--- config.mk ---
export PLATFORM = asap7
export DESIGN_NAME = mem_transmitter
export DESIGN_NICKNAME = d
export VERILOG_FILES = /design/src/rtl/mem_transmitter.sv
export SDC_FILE = /design/constraint.sdc
export NUM_CORES = 1
export LEC_CHECK = 0
export ABC_CLOCK_PERIOD_IN_PS = 900
export BUFFER_PORTS_ARGS = -buffer_cell BUFx2_ASAP7_75t_R
export CORE_AREA = 1 1 26.2 26.4
export CORNER = WC
export DETAILED_ROUTE_END_ITERATION = 12
export DIE_AREA = 0 0 27.2 27.4
export GPL_ROUTABILITY_DRIVEN = 0
export PLACE_DENSITY = 0.58
export REMOVE_ABC_BUFFERS = 1
export SYNTH_ARGS = -nofsm -noshare
export SYNTH_HDL_FRONTEND = slang
export SYNTH_SLANG_ARGS = --single-unit
--- constraint.sdc ---
# times in ps, capacitances in fF
create_clock -name clk -period 900 [get_ports clk]
set_input_delay 180 -clock clk [delete_from_list [all_inputs] [get_ports clk]]
set_output_delay 180 -clock clk [all_outputs]
set_load 2 [all_outputs]
--- src/rtl/mem_transmitter.sv ---
// MEM-stage store path: formats sb/sh/sw into byte lanes and strobes, flags bad
// stores, and queues legal ones in an in-order buffer drained to data memory.
module mem_transmitter #(
    parameter int DEPTH = 4,
    parameter int PTR_W = 2
) (
    input  logic        clk,
    input  logic        rst_n,
    input  logic        st_valid,
    input  logic [31:0] st_addr,
    input  logic [31:0] st_data,
    input  logic [2:0]  st_func3,
    output logic        st_ready,
    output logic        st_fault,
    output logic [31:0] st_fault_addr,
    input  logic        ld_check_valid,
    input  logic [31:0] ld_check_addr,
    output logic        ld_hazard,
    output logic        mem_wvalid,
    output logic [31:0] mem_waddr,
    output logic [31:0] mem_wdata,
    output logic [3:0]  mem_wstrb,
    input  logic        mem_wready,
    output logic        buf_empty
);

    localparam logic [PTR_W:0] FULL_COUNT = (PTR_W+1)'(DEPTH);

    logic [PTR_W-1:0] wr_ptr_reg, rd_ptr_reg;
    logic [PTR_W:0]   count_reg, count_next;
    logic             st_fault_reg;
    logic [31:0]      st_fault_addr_reg;

    logic [29:0] waddr_mem [DEPTH];
    logic [31:0] wdata_mem [DEPTH];
    logic [3:0]  wstrb_mem [DEPTH];

    logic        legal;
    logic [31:0] fmt_data;
    logic [3:0]  fmt_strb;
    logic        accept, push, pop;
    logic [DEPTH-1:0] hit;
    logic        unused_ld_bits;

    // Lane replication and strobe generation for the incoming request
    always_comb begin
        legal    = 1'b0;
        fmt_data = st_data;
        fmt_strb = 4'b0000;
        case (st_func3)
            3'b000: begin
                legal    = 1'b1;
                fmt_data = {4{st_data[7:0]}};
                fmt_strb = 4'b0001 << st_addr[1:0];
            end
            3'b001: begin
                legal    = ~st_addr[0];
                fmt_data = {2{st_data[15:0]}};
                fmt_strb = st_addr[1] ? 4'b1100 : 4'b0011;
            end
            3'b010: begin
                legal    = (st_addr[1:0] == 2'b00);
                fmt_data = st_data;
                fmt_strb = 4'b1111;
            end
            default: begin
                legal    = 1'b0;
                fmt_data = st_data;
                fmt_strb = 4'b0000;
            end
        endcase
    end

    assign st_ready   = (count_reg != FULL_COUNT);
    assign accept     = st_valid && st_ready;
    assign push       = accept && legal;
    assign mem_wvalid = (count_reg != '0);
    assign pop        = mem_wvalid && mem_wready;
    assign buf_empty  = (count_reg == '0);

    always_comb begin
        count_next = count_reg;
        case ({push, pop})
            2'b10:   count_next = count_reg + 1'b1;
            2'b01:   count_next = count_reg - 1'b1;
            default: count_next = count_reg;
        endcase
    end

    always_ff @(posedge clk or negedge rst_n) begin
        if (!rst_n) begin
            wr_ptr_reg        <= '0;
            rd_ptr_reg        <= '0;
            count_reg         <= '0;
            st_fault_reg      <= 1'b0;
            st_fault_addr_reg <= '0;
        end else begin
            count_reg    <= count_next;
            st_fault_reg <= accept && !legal;
            if (push)
                wr_ptr_reg <= wr_ptr_reg + 1'b1;
            if (pop)
                rd_ptr_reg <= rd_ptr_reg + 1'b1;
            if (accept && !legal)
                st_fault_addr_reg <= st_addr;
        end
    end

    genvar gi;
    generate
        for (gi = 0; gi < DEPTH; gi++) begin : g_entry
            logic [PTR_W-1:0] offset;
            logic             occupied;

            always_ff @(posedge clk or negedge rst_n) begin
                if (!rst_n) begin
                    waddr_mem[gi] <= '0;
                    wdata_mem[gi] <= '0;
                    wstrb_mem[gi] <= '0;
                end else if (push && (wr_ptr_reg == PTR_W'(gi))) begin
                    waddr_mem[gi] <= st_addr[31:2];
                    wdata_mem[gi] <= fmt_data;
                    wstrb_mem[gi] <= fmt_strb;
                end
            end

            // Entry is live when its distance from the head is below the fill level
            assign offset   = PTR_W'(gi) - rd_ptr_reg;
            assign occupied = ({1'b0, offset} < count_reg);
            assign hit[gi]  = occupied && (waddr_mem[gi] == ld_check_addr[31:2]);
        end
    endgenerate

    assign ld_hazard      = ld_check_valid && (|hit);
    assign unused_ld_bits = ^ld_check_addr[1:0];

    assign mem_waddr     = {waddr_mem[rd_ptr_reg], 2'b00};
    assign mem_wdata     = wdata_mem[rd_ptr_reg];
    assign mem_wstrb     = wstrb_mem[rd_ptr_reg];
    assign st_fault      = st_fault_reg;
    assign st_fault_addr = st_fault_addr_reg;

endmodule

==> impl_metrics.py, run 1 <==
metrics = {
    "run_status": {
        "status": "complete, no violations",
    },
    "critical_path": {
        "crit_path_start": "rd_ptr_reg[0]$_DFFE_PN0P_",
        "path_class": "register to output port",
        "start_kind": "register",
        "required_ps": 720,
        "cp.arrival_ps": 640,
        "r2r-start": "count_reg[1]$_DFFE_PN0P_",
        "endpoint_kind": "output port",
        "cp_max_fo": 90,
    },
    "detailed_routing": {
        "vias_per_cell": 7.14,
        "drc": 0,
        "postRouteAntennaNets": 0,
        "vias": 17700,
        "dr_wl_m3_um": 3020,
        "routedLengthm2_um": 2410,
        "m4WireLength_um": 623,
        "dr.pass1.iters": 5,
        "wire_per_inst_um": 2.52,
        "wl_um": 6240,
        "drtIter0Drc": 433,
    },
    "final_layout": {
        "post-route-util": 0.454,
        "final_common_cell": "AO21x1",
        "nFillCells": 3243,
        "drive_gt1_frac": 0.311,
        "area_growth_pct": 14.3,
        "fin_nets": 2341,
        "multiInputGateArea_sq_um": 119,
        "n_antenna_cell": 0,
        "post-route-cell-area_sq_um": 287,
        "seq_area_sq_um": 115,
        "final_cell_mix": "AO21x1, DFFASRHQNx1, TIEHIx1, BUFx2, NOR2x1",
        "largest_reg_flops": 128,
    },
    "global_route": {
        "grt_pass1_vias": 15900,
        "grt_max_degree": 91,
        "grt_pass1_wl_um": 9310,
        "overflow": 0,
        "track_usage": 0.0983,
    },
    "flow_run": {
        "drv_cap": 0,
    },
    "floorplanning": {
        "core_sq_um": 632,
        "die-area_sq_um": 745,
        "fp.dieW_um": 27.2,
        "die_h_um": 27.4,
        "io_pins": 209,
        "rows": 93,
        "initial_core_util": 0.397,
    },
    "clock_network": {
        "cts_setup_buffers": 0,
        "clkLatencyLatePin_ps": 127,
        "ctsResizeCount": 0,
        "ctsHoldBuffers": 0,
        "root_buffer": "BUFx8",
        "htree_levels": 1,
        "path_clk_slew_ps": 23,
        "cts.path.max_buffers": 3,
        "cts.sinks": 304,
        "cts_buffers": 19,
        "cts_tree": "built",
    },
    "synth": {
        "synthTopCellsByArea": "DFFASRHQNx1, AO21x1, XOR2x2",
        "avgSynthCellArea_sq_um": 0.140,
        "yosysWarningCount": 1,
        "syn-cell-area_sq_um": 251,
        "syn_inst": 1795,
        "yosysSeqAreaShare": 0.459,
        "synth_area_leader_cell": "DFFASRHQNx1",
        "ys_seq_elements": 304,
        "synth_top_area_frac": 0.459,
        "netlist-cell-type-count": 31,
    },
    "sta": {
        "max_freq_mhz": 1220,
        "period_needed_ps": 820,
        "relSlewSlack": 0.131,
        "setup_violations": 0,
        "holdWs_ps": 66.6,
        "worstMarginPinSlew_ps": 278,
        "final.setup.tns_ps": 0,
        "finalMaxSlewViolations": 0,
        "hold_violations": 0,
        "period_share": 0.911,
        "skew_ps": 13.4,
        "rsz0062_at_grt": "no",
    },
    "place": {
        "dp_hpwl_um": 4150,
        "place_area_sq_um": 280,
        "port_buffers": 204,
    },
    "pwr": {
        "fin_total_pwr_mw": 1.79,
        "vdd.ir_drop.worst_v": 0.00214,
        "p_per_area_nw_per_um2": 6230,
        "p_leak_nw": 2630,
    },
    "hold_path": {
        "min_path_type": "input pin to asynchronous set/reset pin",
    },
}
## synth_stat cells (all sizes together)
master	count
AOI21	2
OR3	6
TIEHI	1
OAI21	16
TIELO	1
OR2	34
OA22	1
AND2	110
NOR3	4
AOI22	2
OR4	1
NOR2	193
XNOR2	7
AO21	369
OA211	79
AND3	4
AND4	22
NAND2	131
AND5	10
MAJ	2
OA21	84
XOR2	115
INV	178
DFFASRHQN	304
AO32	2
BUF	117
## path summary, 6_finish.rpt
path / slack [ps] / endpoint / depth (start not counted)
max: 80 / mem_wdata[29] / 5
min: 67 / st_fault_addr[25]$_DFFE_PN0P_ / 1
max reg2reg: 272 / wdata_mem[91]$_DFFE_PN0P_ / 7
min reg2reg: 101 / wdata_mem[87]$_DFFE_PN0P_ / 2
max in group asynchronous: 595 / wdata_mem[33]$_DFFE_PN0P_ / 2
min in group clk: 92 / waddr_mem[77]$_DFFE_PN0P_ / 2
## routing by layer
| metal | vias up | track usage |
|---|---|---|
| M3 | 1045 | 0.200 |
| M7 | - | 0 |
| M6 | 0 | 0 |
| M4 | 127 | 0.0241 |
| M1 | 6404 | - |
| M5 | 2 | 0.0178 |
| M2 | 10100 | 0.239 |
## area by class of cell
type                       count  share of cell area
inverter                     178              0.0273
tie                          306              0.0466
tap                          233              0.0237
sequential                   304               0.402
timing repair buffer         234              0.0625
clock buffer                  27              0.0237
clock inverter                 2            0.000559
multi-input combinational   1194               0.414
## through the flow
stage          std cells  worst slack, ps
2_1_floorplan       1982            -1598
3_3_place_gp        2449              167
3_5_place_dp        2449              165
4_1_cts             2478             94.5
5_1_grt             2478             59.4
6_report            2478             79.8
## kinds of logic after synthesis
kind of cell             share of synthesized area
adder cells (fa/ha/maj)                    0.00105
AND/OR/NAND/NOR                              0.184
buffers and inverters                       0.0672
other                                     0.000349
XOR/XNOR                                    0.0780
AO/OA/AOI/OAI                                0.211
flip-flops                                   0.459
## power by group
group	switching (mW)	leakage, nW	total (mW)	internal [mW]
Clock	0.110	147	0.233	0.123
Sequential	0.123	736	0.655	0.531
Combinational	0.412	1750	0.900	0.486
Total	0.645	2630	1.79	1.14
## worst max-delay path, cell delays in order (launching register included)
cell,delay (ps)
DFFASRHQNx1,165
BUFx6f,115
NOR2x1,59
AO21x1,43
AO21x1,33
BUFx2,36
Note: power is estimated with default switching activity, not from simulation.
==> run 2, diff against run 1 <==
--- a/config.mk
+++ b/config.mk
@@ -5,13 +5,14 @@
 export SDC_FILE = /design/constraint.sdc
 export NUM_CORES = 1
 export LEC_CHECK = 0
-export ABC_CLOCK_PERIOD_IN_PS = 900
+export ABC_CLOCK_PERIOD_IN_PS = 1040
 export BUFFER_PORTS_ARGS = -buffer_cell BUFx2_ASAP7_75t_R
 export CORE_AREA = 1 1 26.2 26.4
 export CORNER = WC
 export DETAILED_ROUTE_END_ITERATION = 12
 export DIE_AREA = 0 0 27.2 27.4
-export GPL_ROUTABILITY_DRIVEN = 0
+export GPL_ROUTABILITY_DRIVEN = 1
+export GPL_TIMING_DRIVEN = 0
 export PLACE_DENSITY = 0.58
 export REMOVE_ABC_BUFFERS = 1
 export SYNTH_ARGS = -nofsm -noshare
==> constraint.sdc (replaced) <==
# times in ps, capacitances in fF
create_clock -name clk -period 1040 [get_ports clk]
set_input_delay 208 -clock clk [delete_from_list [all_inputs] [get_ports clk]]
set_output_delay 208 -clock clk [all_outputs]
set_load 2 [all_outputs]
==> impl_metrics.py, run 2 (synthesis gave the netlist of run 1 again) <==
metrics = {
    "run_status": {
        "status": "complete, no violations",
    },
    "place": {
        "dp_hpwl_um": 4770,
        "gp_congestion": 0.547,
        "place_ws_ps": 253,
        "place_area_sq_um": 295,
        "port_buffers": 204,
    },
    "global_route": {
        "grt_max_degree": 66,
        "grt_pass1_vias": 16200,
        "overflow": 0,
        "track_usage": 0.0998,
        "grt_pass1_wl_um": 9470,
    },
    "detailed_routing": {
        "dr.pass1.iters": 4,
        "vias_per_cell": 7.01,
        "wire_per_inst_um": 2.47,
        "postRouteAntennaNets": 0,
        "wl_um": 6320,
        "drc": 0,
        "drtIter0Drc": 459,
        "vias": 17900,
    },
    "critical_path": {
        "crit_path_start": "rd_ptr_reg[1]$_DFFE_PN0P_",
        "path_class": "register to output port",
        "cp.arrival_ps": 685,
        "endpoint_kind": "output port",
        "cpPeakStageDelay_ps": 148,
        "reg2reg_slack_ps": 394,
        "cp-endpoint": "ld_hazard",
        "cp_max_fo": 41,
        "crit_slowest_cell": "DFFASRHQNx1",
        "r2r-start": "count_reg[1]$_DFFE_PN0P_",
        "path_cells": "BUFx6f -> INVx4 -> BUFx16f -> NOR2x1 -> AO21x1 -> OA211x2 -> AO32x1 -> OA21x2 -> BUFx2",
        "r2r.worst_path.cells": 11,
        "timing.rr.end": "wdata_mem[91]$_DFFE_PN0P_",
        "start_kind": "register",
        "required_ps": 832,
    },
    "clock_network": {
        "cts.sinks": 304,
        "ctsHoldBuffers": 0,
        "path_clk_slew_ps": 25,
        "cts_buffers": 19,
        "root_buffer": "BUFx8",
        "cts.path.max_buffers": 3,
        "cts_tree": "built",
        "htree_levels": 1,
        "clkLatencyLatePin_ps": 126,
        "cts_setup_buffers": 0,
        "ctsResizeCount": 0,
    },
    "final_layout": {
        "fin_nets": 2417,
        "final_common_cell": "AO21x1",
        "area_growth_pct": 20.5,
        "post-route-cell-area_sq_um": 302,
        "n_antenna_cell": 0,
        "largest_reg_flops": 128,
        "drive_gt1_frac": 0.335,
        "final_cell_mix": "AO21x1, DFFASRHQNx1, TIEHIx1, BUFx2, NOR2x1",
    },
    "sta": {
        "final.setup.tns_ps": 0,
        "period_needed_ps": 893,
        "finalMaxSlewViolations": 0,
        "holdWs_ps": 82.5,
        "fin_ws_ps": 147,
        "relSlewSlack": 0.278,
        "max_freq_mhz": 1120,
        "skew_ps": 11.3,
        "setup_violations": 0,
        "rsz0062_at_grt": "no",
        "hold_violations": 0,
        "period_share": 0.859,
        "worstMarginPinSlew_ps": 231,
    },
    "pwr": {
        "fin_total_pwr_mw": 1.61,
        "vdd.ir_drop.worst_v": 0.00141,
        "p_per_area_nw_per_um2": 5330,
        "p_leak_nw": 3100,
    },
    "floorplanning": {
        "core_sq_um": 632,
        "rows": 93,
        "io_pins": 209,
        "fp.dieW_um": 27.2,
        "die_h_um": 27.4,
        "die-area_sq_um": 745,
        "initial_core_util": 0.397,
    },
    "flow_run": {
        "drv_cap": 0,
    },
    "hold_path": {
        "min_path_type": "input pin to asynchronous set/reset pin",
    },
}
[run 2: changes by cell type in the layout (fill, tap and decap cells not counted)]
cell,before,now
BUFx10,2,3
BUFx12,0,3
BUFx12f,0,4
BUFx16f,16,17
BUFx2,216,206
BUFx24,0,5
BUFx3,7,0
BUFx5,9,0
BUFx6f,4,91
BUFx8,7,10
INVx5,0,1
[run 2: worst max-delay path: cells and delay by family (launching register included)]
kind / cells / cell delay, ps
buffers and inverters: 4 / 205
AND/OR/NAND/NOR: 1 / 25
flip-flops: 1 / 148
AO/OA/AOI/OAI: 4 / 172
[run 2: cell type report]
type                       count  area, sq um
sequential                   304          115
inverter                     178         7.84
tie                          306         13.4
timing repair buffer         310         32.9
multi-input combinational   1194          119
clock buffer                  29         7.13
fill                        3256          330
clock inverter                 3        0.248
tap                          233         6.79
[run 2: worst min-delay path by stage]
stage                               from  depth (start not counted)                             to
6_report                           rst_n                          1  st_fault_addr[21]$_DFFE_PN0P_
5_1_grt                            rst_n                          1  st_fault_addr[21]$_DFFE_PN0P_
4_1_cts                            rst_n                          1  st_fault_addr[21]$_DFFE_PN0P_
3_5_place_dp   wdata_mem[87]$_DFFE_PN0P_                          2      wdata_mem[87]$_DFFE_PN0P_
3_3_place_gp   wdata_mem[86]$_DFFE_PN0P_                          2      wdata_mem[86]$_DFFE_PN0P_
2_1_floorplan  wdata_mem[72]$_DFFE_PN0P_                          2      wdata_mem[72]$_DFFE_PN0P_
[run 2: metal layers]
| metal | vias to the layer above | routed length, um | part of all wire | GRT usage |
|---|---|---|---|---|
| M1 | 6559 | - | - | - |
| M2 | 10300 | 2470 | 0.39 | 0.241 |
| M3 | 939 | 3090 | 0.49 | 0.203 |
| M4 | 122 | 572 | 0.091 | 0.0245 |
| M5 | 2 | 184 | 0.029 | 0.0185 |
| M6 | 0 | 0 | 0 | 0 |
| M7 | - | 0 | 0 | 0 |
[run 2: metrics by stage]
step	util	std cells
2_1_floorplan	-	1982
3_3_place_gp	0.438	2419
3_5_place_dp	0.467	2525
4_1_cts	0.478	2557
5_1_grt	0.478	2557
6_report	0.478	2557
[run 2: report_power, final]
group,internal (mW),switching [mW],total (mW)
clock,0.112,0.0966,0.208
combinational,0.465,0.368,0.836
sequential,0.460,0.107,0.567
==> run 3, diff against run 2 <==
--- a/config.mk
+++ b/config.mk
@@ -7,14 +7,17 @@
 export LEC_CHECK = 0
 export ABC_CLOCK_PERIOD_IN_PS = 1040
 export BUFFER_PORTS_ARGS = -buffer_cell BUFx2_ASAP7_75t_R
+export CELL_PAD_IN_SITES_DETAIL_PLACEMENT = 1
+export CELL_PAD_IN_SITES_GLOBAL_PLACEMENT = 1
 export CORE_AREA = 1 1 26.2 26.4
 export CORNER = WC
 export DETAILED_ROUTE_END_ITERATION = 12
 export DIE_AREA = 0 0 27.2 27.4
 export GPL_ROUTABILITY_DRIVEN = 1
 export GPL_TIMING_DRIVEN = 0
-export PLACE_DENSITY = 0.58
+export PLACE_DENSITY = 0.69
 export REMOVE_ABC_BUFFERS = 1
+export SETUP_SLACK_MARGIN = 15.0
 export SYNTH_ARGS = -nofsm -noshare
 export SYNTH_HDL_FRONTEND = slang
 export SYNTH_SLANG_ARGS = --single-unit
==> impl_metrics.py, run 3 (synthesis gave the netlist of run 1 again) <==
metrics = {
    "run_status": {
        "status": "complete, no violations",
    },
    "detailed_routing": {
        "drtIter0Drc": 405,
        "vias": 18100,
        "postRouteAntennaNets": 0,
        "wl_um": 6680,
        "vias_per_cell": 7.05,
        "dr.pass1.iters": 4,
        "wire_per_inst_um": 2.61,
        "drc": 0,
    },
    "sta": {
        "worstMarginPinSlew_ps": 256,
        "fin_ws_ps": 62.7,
        "skew_ps": 12.1,
        "max_freq_mhz": 1020,
        "relSlewSlack": 0.199,
        "setup_violations": 0,
        "period_share": 0.940,
        "period_needed_ps": 977,
        "final.setup.tns_ps": 0,
        "holdWs_ps": 84.5,
        "rsz0062_at_grt": "no",
        "finalMaxSlewViolations": 0,
        "hold_violations": 0,
    },
    "clock_network": {
        "cts_setup_buffers": 0,
        "cts.path.max_buffers": 3,
        "cts_tree": "built",
        "root_buffer": "BUFx8",
        "htree_levels": 1,
        "clkLatencyLatePin_ps": 129,
        "cts_buffers": 20,
        "cts.sinks": 304,
        "path_clk_slew_ps": 23,
        "ctsResizeCount": 0,
        "ctsHoldBuffers": 0,
    },
    "critical_path": {
        "required_ps": 832,
        "r2r-start": "count_reg[1]$_DFFE_PN0P_",
        "crit_slowest_cell": "DFFASRHQNx1",
        "path_class": "register to output port",
        "cpPeakStageDelay_ps": 136,
        "path_delay_family": "buffers and inverters",
        "cp.arrival_ps": 769,
        "r2r.worst_path.cells": 9,
        "cp_common_cell": "BUFx6f",
        "path_cells": "BUFx6f -> BUFx6f -> BUFx6f -> INVx4 -> BUFx12f -> BUFx12f -> NOR2x1 -> AO21x1 -> OA211x2 -> AO32x1 -> OA21x2 -> BUFx2",
        "start_kind": "register",
        "crit_buf_inv": 7,
        "cp_max_fo": 25,
        "endpoint_kind": "output port",
        "reg2reg_slack_ps": 377,
        "timing.rr.end": "wdata_mem[62]$_DFFE_PN0P_",
    },
    "place": {
        "place_area_sq_um": 296,
        "place_ws_ps": 207,
        "gp_congestion": 0.576,
        "port_buffers": 204,
        "dp_hpwl_um": 5140,
        "place_inst": 2530,
    },
    "pwr": {
        "clock_power_share": 0.133,
        "vdd.ir_drop.worst_v": 0.00172,
        "p_per_area_nw_per_um2": 5350,
        "p_seq_frac": 0.350,
        "cellInternalPower_mw": 1.04,
        "p_sw_frac": 0.357,
        "p_leak_nw": 3120,
        "fin_total_pwr_mw": 1.62,
        "switching_power_uw": 580,
        "p_comb_frac": 0.517,
    },
    "global_route": {
        "grt_max_degree": 67,
        "grt_pass1_wl_um": 10100,
        "track_usage": 0.106,
        "grt_pass1_vias": 17300,
        "overflow": 0,
    },
    "final_layout": {
        "final_cell_mix": "AO21x1, DFFASRHQNx1, TIEHIx1, BUFx2, NOR2x1",
        "fin_cells": 2563,
        "post-route-util": 0.480,
        "area_growth_pct": 20.9,
        "drive_gt1_frac": 0.336,
        "final_common_cell": "AO21x1",
        "largest_reg_flops": 128,
        "fin_nets": 2423,
        "post-route-cell-area_sq_um": 303,
        "n_antenna_cell": 0,
    },
    "floorplanning": {
        "die_h_um": 27.4,
        "rows": 93,
        "fp.dieW_um": 27.2,
        "die-area_sq_um": 745,
        "io_pins": 209,
        "core_sq_um": 632,
        "initial_core_util": 0.397,
    },
    "hold_path": {
        "min_path_type": "input pin to asynchronous set/reset pin",
    },
    "flow_run": {
        "drv_cap": 0,
    },
}
run 3: cell types whose count changed in the layout (fill, tap and decap cells not counted), sizes merged:
cell	previous run	this run
BUF	339	344
CKINVDC	0	1
run 3: worst max-delay path by stage:
stage	startpoint	to	slack, ps	cells past startpoint
final	rd_ptr_reg[1]$_DFFE_PN0P_	ld_hazard	63	12
after global routing	rd_ptr_reg[1]$_DFFE_PN0P_	ld_hazard	34	12
after CTS	rd_ptr_reg[1]$_DFFE_PN0P_	ld_hazard	61	12
after detailed placement	rd_ptr_reg[1]$_DFFE_PN0P_	ld_hazard	207	12
after global placement	rd_ptr_reg[0]$_DFFE_PN0P_	ld_hazard	-2341	7
after floorplan	rd_ptr_reg[0]$_DFFE_PN0P_	ld_hazard	-1486	6
run 3: power groups by stage:
stage | combinational (mW) | clock (mW) | sequential (mW)
2_1_floorplan | 0.611 | 0 | 0.588
3_3_place_gp | 0.740 | 0 | 0.605
3_5_place_dp | 0.843 | 0 | 0.574
4_1_cts | 0.848 | 0.218 | 0.569
5_1_grt | 0.884 | 0.226 | 0.577
6_report | 0.841 | 0.216 | 0.568
run 3: area by class of cell:
class                      instances  area, sq um
clock buffer                      29         7.29
clock inverter                     4        0.569
fill                            4140          329
inverter                         178         7.84
multi-input combinational       1194          119
sequential                       304          115
tap                              233         6.79
tie                              306         13.4
timing repair buffer             315         33.5
run 3: metal layers:
metal / track usage / wire length [um] / up-vias / share of wire
M2: 0.252 / 2550 / 10500 / 0.38
M5: 0.0184 / 168 / 0 / 0.025
M4: 0.0260 / 611 / 123 / 0.091
M7: 0 / 0 / - / 0
M6: 0 / 0 / 0 / 0
M3: 0.222 / 3350 / 861 / 0.50
M1: - / - / 6571 / -
